### src/rtl/imem_loader_pkg.sv
// rtl/imem_loader_pkg.sv - shared state encoding and stream constants for the instruction-memory loader
package imem_loader_pkg;

  localparam logic [2:0] ST_HDR  = 3'd0;
  localparam logic [2:0] ST_DATA = 3'd1;
  localparam logic [2:0] ST_CHK  = 3'd2;
  localparam logic [2:0] ST_DONE = 3'd3;
  localparam logic [2:0] ST_ERR  = 3'd4;

  typedef enum logic [2:0] {
    HDR  = ST_HDR,
    DATA = ST_DATA,
    CHK  = ST_CHK,
    DONE = ST_DONE,
    ERR  = ST_ERR
  } state_e;

  localparam int BYTES_PER_WORD = 4;
  localparam int N_MIN          = 1;

  function automatic logic header_ok(input logic [7:0] n, input int depth);
    return (int'(n) >= N_MIN) && (int'(n) <= depth);
  endfunction

endpackage

### src/rtl/imem_loader_byte_packer.sv
// rtl/imem_loader_byte_packer.sv - packs bytes little-endian into 32-bit words
module byte_packer
  import imem_loader_pkg::*;
(
  input  logic        clk,
  input  logic        rst,
  input  logic        clear,
  input  logic        in_valid,
  input  logic [7:0]  in_byte,
  output logic        word_valid,
  output logic [31:0] word
);

  localparam int LANE_W = $clog2(BYTES_PER_WORD);
  localparam logic [LANE_W-1:0] LAST_LANE = LANE_W'(BYTES_PER_WORD - 1);

  logic [LANE_W-1:0] lane_q, lane_d;
  logic [23:0]       hold_q, hold_d;

  // The final byte bypasses the holding register so the word is ready in the same cycle.
  always_comb begin
    lane_d     = lane_q;
    hold_d     = hold_q;
    word_valid = 1'b0;
    word       = {in_byte, hold_q};
    if (clear) begin
      lane_d = '0;
      hold_d = '0;
    end else if (in_valid) begin
      if (lane_q == LAST_LANE) begin
        word_valid = 1'b1;
        lane_d     = '0;
      end else begin
        lane_d                      = lane_q + 1'b1;
        hold_d[{lane_q, 3'b000} +: 8] = in_byte;
      end
    end
  end

  always_ff @(posedge clk) begin
    if (rst) begin
      lane_q <= '0;
      hold_q <= '0;
    end else begin
      lane_q <= lane_d;
      hold_q <= hold_d;
    end
  end

endmodule

### src/rtl/imem_loader.sv
// rtl/imem_loader.sv - byte-stream loader for instruction memory; holds the core in reset until loaded
// Optional trailing XOR checksum byte enabled by IMEM_LOADER_CHECKSUM_EN.
module imem_loader
  import imem_loader_pkg::*;
#(
  parameter int DEPTH  = 32,
  parameter int ADDR_W = 5
) (
  input  logic              clk,
  input  logic              rst,
  input  logic              restart,
  input  logic              byte_valid,
  input  logic [7:0]        byte_data,
  output logic              byte_ready,
  output logic              imem_we,
  output logic [ADDR_W-1:0] imem_addr,
  output logic [31:0]       imem_wdata,
  output logic              core_run,
  output logic              load_err,
  output logic [ADDR_W:0]   words_loaded
);

  localparam int CW = ADDR_W + 1;

  state_e            state_q, state_d;
  logic              byte_ready_q, byte_ready_d;
  logic              imem_we_q, imem_we_d;
  logic [ADDR_W-1:0] imem_addr_q, imem_addr_d;
  logic [31:0]       imem_wdata_q, imem_wdata_d;
  logic              core_run_q, core_run_d;
  logic              load_err_q, load_err_d;
  logic [CW-1:0]     word_cnt_q, word_cnt_d;
  logic [CW-1:0]     n_q, n_d;
`ifdef IMEM_LOADER_CHECKSUM_EN
  logic [7:0]        csum_q, csum_d;
`endif

  logic        accept;
  logic        pk_valid;
  logic        pk_clear;
  logic        word_valid;
  logic [31:0] word;
  logic        last_word;

  // restart wins over a same-cycle handshake, so that byte is never consumed.
  assign accept    = byte_valid & byte_ready_q & ~restart;
  assign pk_valid  = accept & (state_q == DATA);
  assign pk_clear  = restart | (state_q != DATA);
  assign last_word = ((word_cnt_q + CW'(1)) == n_q);

  byte_packer u_packer (
    .clk        (clk),
    .rst        (rst),
    .clear      (pk_clear),
    .in_valid   (pk_valid),
    .in_byte    (byte_data),
    .word_valid (word_valid),
    .word       (word)
  );

  always_comb begin
    state_d      = state_q;
    imem_we_d    = 1'b0;
    imem_addr_d  = imem_addr_q;
    imem_wdata_d = imem_wdata_q;
    word_cnt_d   = word_cnt_q;
    n_d          = n_q;
`ifdef IMEM_LOADER_CHECKSUM_EN
    csum_d       = csum_q;
`endif
    case (state_q)
      HDR: begin
        if (accept) begin
          if (header_ok(byte_data, DEPTH)) begin
            n_d        = CW'(byte_data);
            word_cnt_d = '0;
`ifdef IMEM_LOADER_CHECKSUM_EN
            csum_d     = '0;
`endif
            state_d    = DATA;
          end else begin
            state_d = ERR;
          end
        end
      end
      DATA: begin
`ifdef IMEM_LOADER_CHECKSUM_EN
        if (pk_valid) csum_d = csum_q ^ byte_data;
`endif
        if (word_valid) begin
          imem_we_d    = 1'b1;
          imem_addr_d  = word_cnt_q[ADDR_W-1:0];
          imem_wdata_d = word;
          word_cnt_d   = word_cnt_q + CW'(1);
`ifdef IMEM_LOADER_CHECKSUM_EN
          if (last_word) state_d = CHK;
`else
          if (last_word) state_d = DONE;
`endif
        end
      end
`ifdef IMEM_LOADER_CHECKSUM_EN
      CHK: begin
        if (accept) state_d = (byte_data == csum_q) ? DONE : ERR;
      end
`endif
      default: ;
    endcase
    if (restart) begin
      state_d    = HDR;
      imem_we_d  = 1'b0;
      word_cnt_d = '0;
    end
    byte_ready_d = (state_d == HDR) || (state_d == DATA) || (state_d == CHK);
    // Lagging DONE by a cycle lets the last write land before the core leaves reset.
    core_run_d   = (state_q == DONE) && !restart;
    load_err_d   = (state_d == ERR);
  end

  always_ff @(posedge clk) begin
    if (rst) begin
      state_q      <= HDR;
      byte_ready_q <= 1'b1;
      imem_we_q    <= 1'b0;
      imem_addr_q  <= '0;
      imem_wdata_q <= '0;
      core_run_q   <= 1'b0;
      load_err_q   <= 1'b0;
      word_cnt_q   <= '0;
      n_q          <= '0;
`ifdef IMEM_LOADER_CHECKSUM_EN
      csum_q       <= '0;
`endif
    end else begin
      state_q      <= state_d;
      byte_ready_q <= byte_ready_d;
      imem_we_q    <= imem_we_d;
      imem_addr_q  <= imem_addr_d;
      imem_wdata_q <= imem_wdata_d;
      core_run_q   <= core_run_d;
      load_err_q   <= load_err_d;
      word_cnt_q   <= word_cnt_d;
      n_q          <= n_d;
`ifdef IMEM_LOADER_CHECKSUM_EN
      csum_q       <= csum_d;
`endif
    end
  end

  assign byte_ready   = byte_ready_q;
  assign imem_we      = imem_we_q;
  assign imem_addr    = imem_addr_q;
  assign imem_wdata   = imem_wdata_q;
  assign core_run     = core_run_q;
  assign load_err     = load_err_q;
  assign words_loaded = word_cnt_q;

endmodule
### config.mk
export PLATFORM = asap7
export DESIGN_NAME = imem_loader
export DESIGN_NICKNAME = d
export VERILOG_FILES = /design/src/rtl/imem_loader_pkg.sv /design/src/rtl/imem_loader_byte_packer.sv /design/src/rtl/imem_loader.sv
export SDC_FILE = /design/constraint.sdc
export NUM_CORES = 1
export LEC_CHECK = 0
export BUFFER_PORTS_ARGS = -buffer_cell BUFx2_ASAP7_75t_R
export CORE_MARGIN = 2
export CORE_UTILIZATION = 36
export CORNER = WC
export CTS_BUF_LIST = BUFx2_ASAP7_75t_R
export CTS_CLUSTER_SIZE = 10
export DETAILED_ROUTE_END_ITERATION = 6
export MAX_ROUTING_LAYER = M5
export PLACE_DENSITY_LB_ADDON = 0.1
export SLEW_MARGIN = 10
export SYNTH_ARGS = -nofsm -noshare
export SYNTH_HDL_FRONTEND = slang
export SYNTH_SLANG_ARGS = --single-unit
### constraint.sdc
# times in ps, capacitances in fF
create_clock -name clk -period 520 [get_ports clk]
set_clock_uncertainty 20 [all_clocks]
set_input_delay 52 -clock clk [delete_from_list [all_inputs] [get_ports clk]]
set_output_delay 52 -clock clk [all_outputs]
set_load 1 [all_outputs]
==> flow_summary.toml, run 1 <==
[place]
place.gp.congestion = 0.566
portBuffers = 58
dp_hpwl_um = 747
pre_cts_slack_ps = 45.6
place_area_um2 = 55.3
place_inst = 500

[final_layout]
fill_cells = 786
n_antenna_cell = 0
fin_nets = 450
multi_input_area_um2 = 21.2
drive_above_1_share = 0.427
area_delta_synth_final_pct = 5.05
postLayoutCoreUtil = 0.387
fin_cells = 533
finalInstanceArea_um2 = 57.6
final-seq-area_um2 = 23.9

[floorplanning]
core_area_um2 = 149
die_x_um = 16.3
start_util = 0.368
row_count = 45
die_h_um = 16.3
io_pins = 59
die_area_um2 = 267

[hold_path]
hp-class = "in2reg"
hold_depth = 4
hold_end = "core_run"
hold_path.startpoint = "rst"

[global_route]
grt_pass1_wl_um = 1610
grt_overflow = 0
grt_max_degree = 43
grt_util_all_layers = 0.0639
grt_pass1_vias = 3099

[timing]
setup_ws_ps = 30.7
maxSlewViolCount = 0
grt_setup_unrepaired = "no"
holdWs_ps = 10.5
fin_crit_ps = 489
fmax_ghz = 2.04
setup_violations = 0
setup_tns_ps = 0
max_slew.worst_pin.slew_ps = 211
fin_crit_sh = 0.941
maxSlewHeadroom = 0.341
hold_viol = 0

[worst_setup_path]
crit_arrival_ps = 549
worst_setup_path_start_kind = "flop"
endpoint_kind = "flop"
ff2ff_path_depth = 5
cp.required_ps = 580
path_class = "reg2reg"
cp_num_buf_inv = 0
cpMaxStageDelayCell = "OR3x1"
critPathMaxFanout = 16
crit_chain = "NAND2x1, OR5x1, OR3x1, NAND2x1, OA211x2"
regToRegEndpoint = "u_packer.hold_q[23]"
r2r_start = "state_q[2]"
path_delay_family = "simple AND/OR/NAND/NOR gates"
crit_top_cell = "NAND2x1"
rrSetupSlack_ps = 31
cpPeakStageDelay_ps = 120

[detailed_routing]
dr.pass1.iters = 4
drt_iter0_drc = 79
wl_m4_um = 62
via_per_inst = 6.23
m2_length_um = 450
wire_per_inst_um = 1.98
postRouteAntennaNets = 0
wirelength_um = 1050
wl_m3_um = 479
drc = 0
vias = 3319

[pwr]
p_seq_frac = 0.655
irDropWorstVdd_v = 0.000935
powerDensity_nw_per_um2 = 3910
leakagePower_nw = 793
power_switching_mw = 0.0545
p_int_mw = 0.170
clkPwrFrac = 0.301
switching_share = 0.242
pwr-share-comb = 0.045
power_mw = 0.225

[synth]
synth_top_area_frac = 0.436
synth_area_leaders = "DFFHQNx1 44%, OA211x2 14%, NAND2x1 11%, BUFx2 11%, INVx1 4.5%"
syn_avg_cell_area_um2 = 0.125
synth.top_cells.by_count = "82 x DFFHQNx1, 81 x BUFx2, 68 x NAND2x1"
ys_ff_latch = 82
yosys_warnings = 1
yosysMostFrequentCell = "DFFHQNx1"
synth_cell_types = 29
yosysSeqAreaShare = 0.436
synth_flop_cell = "DFFHQNx1"
syn-num-nets = 449
synthArstFlopShare = 0
synth_area_leader_cell = "DFFHQNx1"
synth_area_um2 = 54.8
syn_inst = 437

[outcome]
status = "finished clean"

[cts]
cts_tree = "done"
cts_max_level = 3
numCtsBuffers = 9
cts-resized-gates = 0
root_buffer = "BUFx2"
clock_latency_ps = 103
cts.path.max_buffers = 2
cts_sinks = 82
clk_pin_slew_ps = 62

[flow_run]
drv_cap = 0
## worst register-to-register path, stage delays in order, from the launching register on
cell	delay (ps)
DFFHQNx1	110
NAND2x1	24
OR5x1	104
OR3x1	120
NAND2x1	43
OA211x2	46
## placed cells by master (no fill, tap or decap)
cell	count
BUFx2	95
DFFHQNx1	82
NAND2x1	68
OA211x2	67
INVx1	56
OR3x1	8
AND3x1	8
NOR2x1	7
AO21x1	7
XNOR2x2	6
INVx2	5
AND2x2	5
OR5x1	4
OA21x2	4
AND4x1	3
AO32x1	2
XOR2x2	2
OR4x1	2
OAI21x1	2
NOR3x1	1
XNOR2x1	1
OR2x2	1
AND2x4	1
AO221x1	1
AO211x2	1
AO22x1	1
AOI211x1	1
INVx3	1
BUFx5	1
## layout make-up
cell class,count,area share
multi-input cells,203,0.368
clock inverters,5,0.00532
repair buffers,85,0.108
clock buffers,11,0.0139
flip-flops and latches,82,0.415
well taps,90,0.0456
inverters,57,0.0435
## sequential cells by signal, summed over array words and instances (netlist names)
register / cells
u_packer.lane_q: 2
state_q: 3
load_err: 1
words_loaded: 6
imem_we: 1
imem_wdata: 32
u_packer.hold_q: 24
byte_ready: 1
n_q: 6
core_run: 1
imem_addr: 5
## metal layers
| layer | up-vias | track usage | share of wire |
|---|---|---|---|
| M6 | 0 | - | 0 |
| M2 | 1770 | 0.108 | 0.43 |
| M3 | 129 | 0.0905 | 0.45 |
| M5 | 0 | 0.0251 | 0.058 |
| M4 | 57 | 0.0179 | 0.059 |
| M1 | 1363 | - | - |
| M7 | - | - | 0 |
## worst max-delay path by stage
stage,start,endpoint,depth (start not counted)
floorplan,state_q[1],u_packer.hold_q[21],9
global placement,state_q[1],u_packer.hold_q[12],5
detailed placement,state_q[2],u_packer.hold_q[9],5
CTS,state_q[1],u_packer.hold_q[15],5
global route,state_q[2],u_packer.hold_q[11],5
finish,state_q[2],u_packer.hold_q[23],5
## power by group through the flow
stage	registers, mW	logic (mW)	clock network [mW]
4_1_cts	0.147	0.0101	0.0702
3_5_place_dp	0.154	0.00876	0
2_1_floorplan	0.154	0.00552	0
5_1_grt	0.148	0.0108	0.0748
3_3_place_gp	0.154	0.00877	0
6_report	0.147	0.0101	0.0677
## cell families (layout without fill, tap and decap cells)
group / count (synthesis) / count (layout) / share of synthesized area
buffers and inverters: 152 / 158 / 0.177
AND/OR/NAND/NOR: 108 / 108 / 0.178
AO/OA/AOI/OAI: 86 / 86 / 0.182
XOR/XNOR: 9 / 9 / 0.0266
flip-flops: 82 / 82 / 0.436
## repair_timing
action,in CTS,in global routing
setup buffers,0,0
setup endpoints to repair,0,0
hold endpoints to repair,40,8
hold buffers,15,2
(Power assumes the default switching activity.)
==> run 2: changes to the inputs <==
--- a/config.mk
+++ b/config.mk
@@ -6,6 +6,7 @@
 export NUM_CORES = 1
 export LEC_CHECK = 0
 export BUFFER_PORTS_ARGS = -buffer_cell BUFx2_ASAP7_75t_R
+export CAP_MARGIN = 15
 export CORE_MARGIN = 2
 export CORE_UTILIZATION = 36
 export CORNER = WC
==> constraint.sdc (replaced) <==
# times in ps, capacitances in fF
create_clock -name clk -period 600 [get_ports clk]
set_clock_uncertainty 20 [all_clocks]
set_input_delay 60 -clock clk [delete_from_list [all_inputs] [get_ports clk]]
set_output_delay 60 -clock clk [all_outputs]
set_load 1 [all_outputs]
==> flow_summary.toml, run 2 (synthesis gave the netlist of run 1 again) <==
[global_route]
grt_max_degree = 45
grt_overflow = 0
grt_util_all_layers = 0.0634
grt_pass1_wl_um = 1600
use_m2 = 0.111
groute.layer.m3.usage = 0.0853
grt_busiest_layer = "M2"
grt_pass1_vias = 3078
grt_use_m4 = 0.0154

[final_layout]
postLayoutCoreUtil = 0.385
drive_above_1_share = 0.421
final_common_cell = "BUFx2"
fin_cells = 529
fin_nets = 446
final_cell_mix = "89 x BUFx2, 82 x DFFHQNx1, 68 x NAND2x1"
n_antenna_cell = 0
area_delta_synth_final_pct = 4.49
largest_reg_flops = 32

[timing]
holdWs_ps = 17.6
grt_setup_unrepaired = "no"
maxSlewViolCount = 0
maxSlewHeadroom = 0.344
fin_crit_sh = 0.840
fmax_ghz = 1.98
fin_crit_ps = 504
max_slew.worst_pin.slew_ps = 210
hold_viol = 0
setup_tns_ps = 0
setup_violations = 0

[detailed_routing]
wirelength_um = 1040
via_per_inst = 6.25
vias = 3304
drt_iter0_drc = 87
postRouteAntennaNets = 0
dr.pass1.iters = 3
drc = 0
wire_per_inst_um = 1.96

[cts]
cts.path.max_buffers = 2
clk_pin_slew_ps = 64
cts_tree = "done"
numCtsBuffers = 9
clock_latency_ps = 102
cts_sinks = 82
cts-resized-gates = 0
root_buffer = "BUFx2"
cts_max_level = 3

[worst_setup_path]
rrSetupSlack_ps = 96
r2r_start = "words_loaded[0]"
regToRegEndpoint = "state_q[1]"
endpoint_kind = "flop"
path_class = "reg2reg"
worst_setup_path_start_kind = "flop"
ff2ff_path_depth = 7
critPathMaxFanout = 8
crit_arrival_ps = 566
cp.required_ps = 661

[pwr]
irDropWorstVdd_v = 0.000799
leakagePower_nw = 786
powerDensity_nw_per_um2 = 3410

[place]
dp_hpwl_um = 716
place.gp.congestion = 0.549
place_inst = 495
portBuffers = 58

[floorplanning]
die_x_um = 16.3
start_util = 0.368
core_area_um2 = 149
die_h_um = 16.3
row_count = 45
die_area_um2 = 267
io_pins = 59

[flow_run]
drv_cap = 0

[hold_path]
hold_path.startpoint = "byte_data[1]"
hp-class = "in2reg"
hold_depth = 3
hold_end = "u_packer.hold_q[1]"

[outcome]
status = "finished clean"
[run 2: power by group]
part           total (mW)  switching [mW]  leakage [nW]  internal (mW)
Sequential          0.128        0.000490           206          0.127
Combinational     0.00870         0.00444           565        0.00369
Clock              0.0590          0.0437          14.9         0.0153
Total               0.196          0.0486           786          0.146
[run 2: worst max-delay path, cell delays in order, from the launching register on]
cell and delay (ps):
DFFHQNx1 128, OR4x1 90, NOR2x1 38, XNOR2x2 62, OR5x1 72, OA21x2 33
NOR2x1 16, BUFx2 26
[run 2: layer usage]
metal	share of wire	wire length, um	up-vias
M2	0.44	453	1770
M7	0	0	-
M4	0.059	61	52
M5	0.068	70	0
M6	0	0	0
M1	-	-	1355
M3	0.43	449	127
[run 2: worst max-delay path by stage]
| stage | from | end | slack [ps] | cells after the start |
|---|---|---|---|---|
| after floorplan | state_q[1] | u_packer.hold_q[21] | 114 | 9 |
| after global placement | state_q[1] | imem_wdata[27] | 123 | 6 |
| after detailed placement | state_q[2] | imem_wdata[6] | 117 | 6 |
| after CTS | words_loaded[0] | state_q[1] | 97 | 7 |
| after global routing | words_loaded[0] | state_q[1] | 79 | 7 |
| final | words_loaded[0] | state_q[1] | 96 | 7 |
[run 2: per-stage QoR]
step / power, mW / instance area, um2 / worst slack, ps
after floorplan: 0.138 / 54.8 / 114
after global placement: 0.141 / 54.9 / 123
after detailed placement: 0.141 / 54.9 / 117
after CTS: 0.198 / 57.1 / 96.5
after global routing: 0.202 / 57.3 / 78.7
final: 0.196 / 57.3 / 95.7
[run 2: repair_timing]
action | 4_1_cts | 5_1_grt
setup buffers | 0 | 0
endpoints found under the hold margin | 44 | 3
hold buffers | 15 | 3
[run 2: area by class of cell]
type	count	area, um2
well taps	90	2.62
inverters	57	2.51
multi-input cells	203	21.2
clock inverters	7	0.467
fillers	767	91.6
clock buffers	9	0.656
flip-flops and latches	82	23.9
repair buffers	81	5.92
==> run 3: changes to the inputs <==
==> constraint.sdc (replaced) <==
# times in ps, capacitances in fF
create_clock -name clk -period 440 [get_ports clk]
set_clock_uncertainty 20 [all_clocks]
set_input_delay 44 -clock clk [delete_from_list [all_inputs] [get_ports clk]]
set_output_delay 44 -clock clk [all_outputs]
set_load 1 [all_outputs]
==> flow_summary.toml, run 3 (synthesis gave the netlist of run 1 again) <==
[outcome]
status = "finished with violations"
failed_checks = "negative setup slack"

[worst_setup_path]
endpoint_kind = "flop"
cpMaxStageDelayCell = "DFFHQNx1"
crit_chain = "NAND2x1, OR5x1, BUFx3, NOR3x2, AND2x4, AND4x1, AO211x2"
worst_setup_path_start_kind = "flop"
crit_arrival_ps = 501
cp_num_buf_inv = 1
cpPeakStageDelay_ps = 95
cp.required_ps = 499
path_class = "reg2reg"
path_delay_family = "simple AND/OR/NAND/NOR gates"
critPathMaxFanout = 5
rrSetupSlack_ps = -2

[timing]
setup_violations = 2
setup_ws_ps = -1.65
max_slew.worst_pin.slew_ps = 131
fin_crit_sh = 1.00
hold_viol = 0
maxSlewViolCount = 0
grt_setup_unrepaired = "yes"
fin_crit_ps = 442
maxSlewHeadroom = 0.590
fmax_ghz = 2.26

[pwr]
irDropWorstVdd_v = 0.00103
leakagePower_nw = 866
powerDensity_nw_per_um2 = 4480
power_mw = 0.271

[detailed_routing]
postRouteAntennaNets = 0
wirelength_um = 1080
drt_iter0_drc = 65
dr.pass1.iters = 3
vias = 3432
drc = 0
wire_per_inst_um = 1.95
via_per_inst = 6.17

[place]
place_area_um2 = 57.2
place.gp.congestion = 0.561
pre_cts_slack_ps = -10.8
dp_hpwl_um = 774
place_inst = 519
portBuffers = 58

[final_layout]
area_delta_synth_final_pct = 10.1
n_antenna_cell = 0
fin_cells = 556
fin_nets = 473
drive_above_1_share = 0.466
finalInstanceArea_um2 = 60.4
final_cell_mix = "113 x BUFx2, 82 x DFFHQNx1, 67 x OA211x2"
final_common_cell = "BUFx2"
largest_reg_flops = 32
postLayoutCoreUtil = 0.405

[global_route]
grt_pass1_wl_um = 1640
grt_max_degree = 41
grt_overflow = 0
grt_pass1_vias = 3215
grt_util_all_layers = 0.0643

[floorplanning]
row_count = 45
io_pins = 59
core_area_um2 = 149
die_x_um = 16.3
die_h_um = 16.3
die_area_um2 = 267
start_util = 0.368

[cts]
cts_sinks = 82
cts_max_level = 3
cts_tree = "done"
clk_pin_slew_ps = 59
clock_latency_ps = 101
root_buffer = "BUFx2"
cts.path.max_buffers = 2
numCtsBuffers = 9

[flow_run]
drv_cap = 0

[hold_path]
hp-class = "in2reg"
-- run 3: layout make-up --
cell class,instances,area (um2)
clock buffers,14,1.02
clock inverters,2,0.160
fillers,765,88.6
inverters,57,2.51
multi-input cells,203,21.6
flip-flops and latches,82,23.9
well taps,90,2.62
repair buffers,108,8.50
-- run 3: power by group --
part           leakage (nW)  switching, mW  internal [mW]
Clock                  15.7         0.0567         0.0263
Combinational           644        0.00666        0.00611
Sequential              206       0.000477          0.173
Total                   866         0.0639          0.206
-- run 3: path summary, 6_finish.rpt --
path,from,endpoint,depth (start not counted)
worst max-delay path,state_q[1],words_loaded[3],7
worst min-delay path,rst,state_q[1],5
worst max register to register,state_q[1],words_loaded[3],7
worst min register to register,imem_wdata[22],imem_wdata[22],2
-- run 3: metrics by stage --
stage | setup TNS [ps] | hold WS (ps)
after floorplan | -316 | 17.0
after global routing | -269 | 3.77
final | -2.69 | 12.2
after CTS | 0 | 1.55
after global placement | -1.31 | 60.3
after detailed placement | -171 | 61.7
-- run 3: what timing repair did --
item / in CTS / in global routing
endpoints found under the setup margin: 36 / 53
cloned: 0 / 2
setup buffers: 0 / 2
hold buffers: 15 / 2
pin swaps: 0 / 13
endpoints found under the hold margin: 19 / 8
gates resized for setup: 7 / 4
-- run 3: worst reg2reg max path, stage by stage (launching register included) --
cell	delay [ps]
DFFHQNx1	95
NAND2x1	21
OR5x1	81
BUFx3	43
NOR3x2	34
AND2x4	45
AND4x1	47
AO211x2	35
-- run 3: per-layer routing --
layer | wire [um] | up-vias | track usage
M4 | 55 | 49 | 0.0160
M7 | 0 | - | -
M3 | 495 | 115 | 0.0909
M5 | 67 | 0 | 0.0286
M2 | 465 | 1860 | 0.107
M6 | 0 | 0 | -
M1 | - | 1408 | -
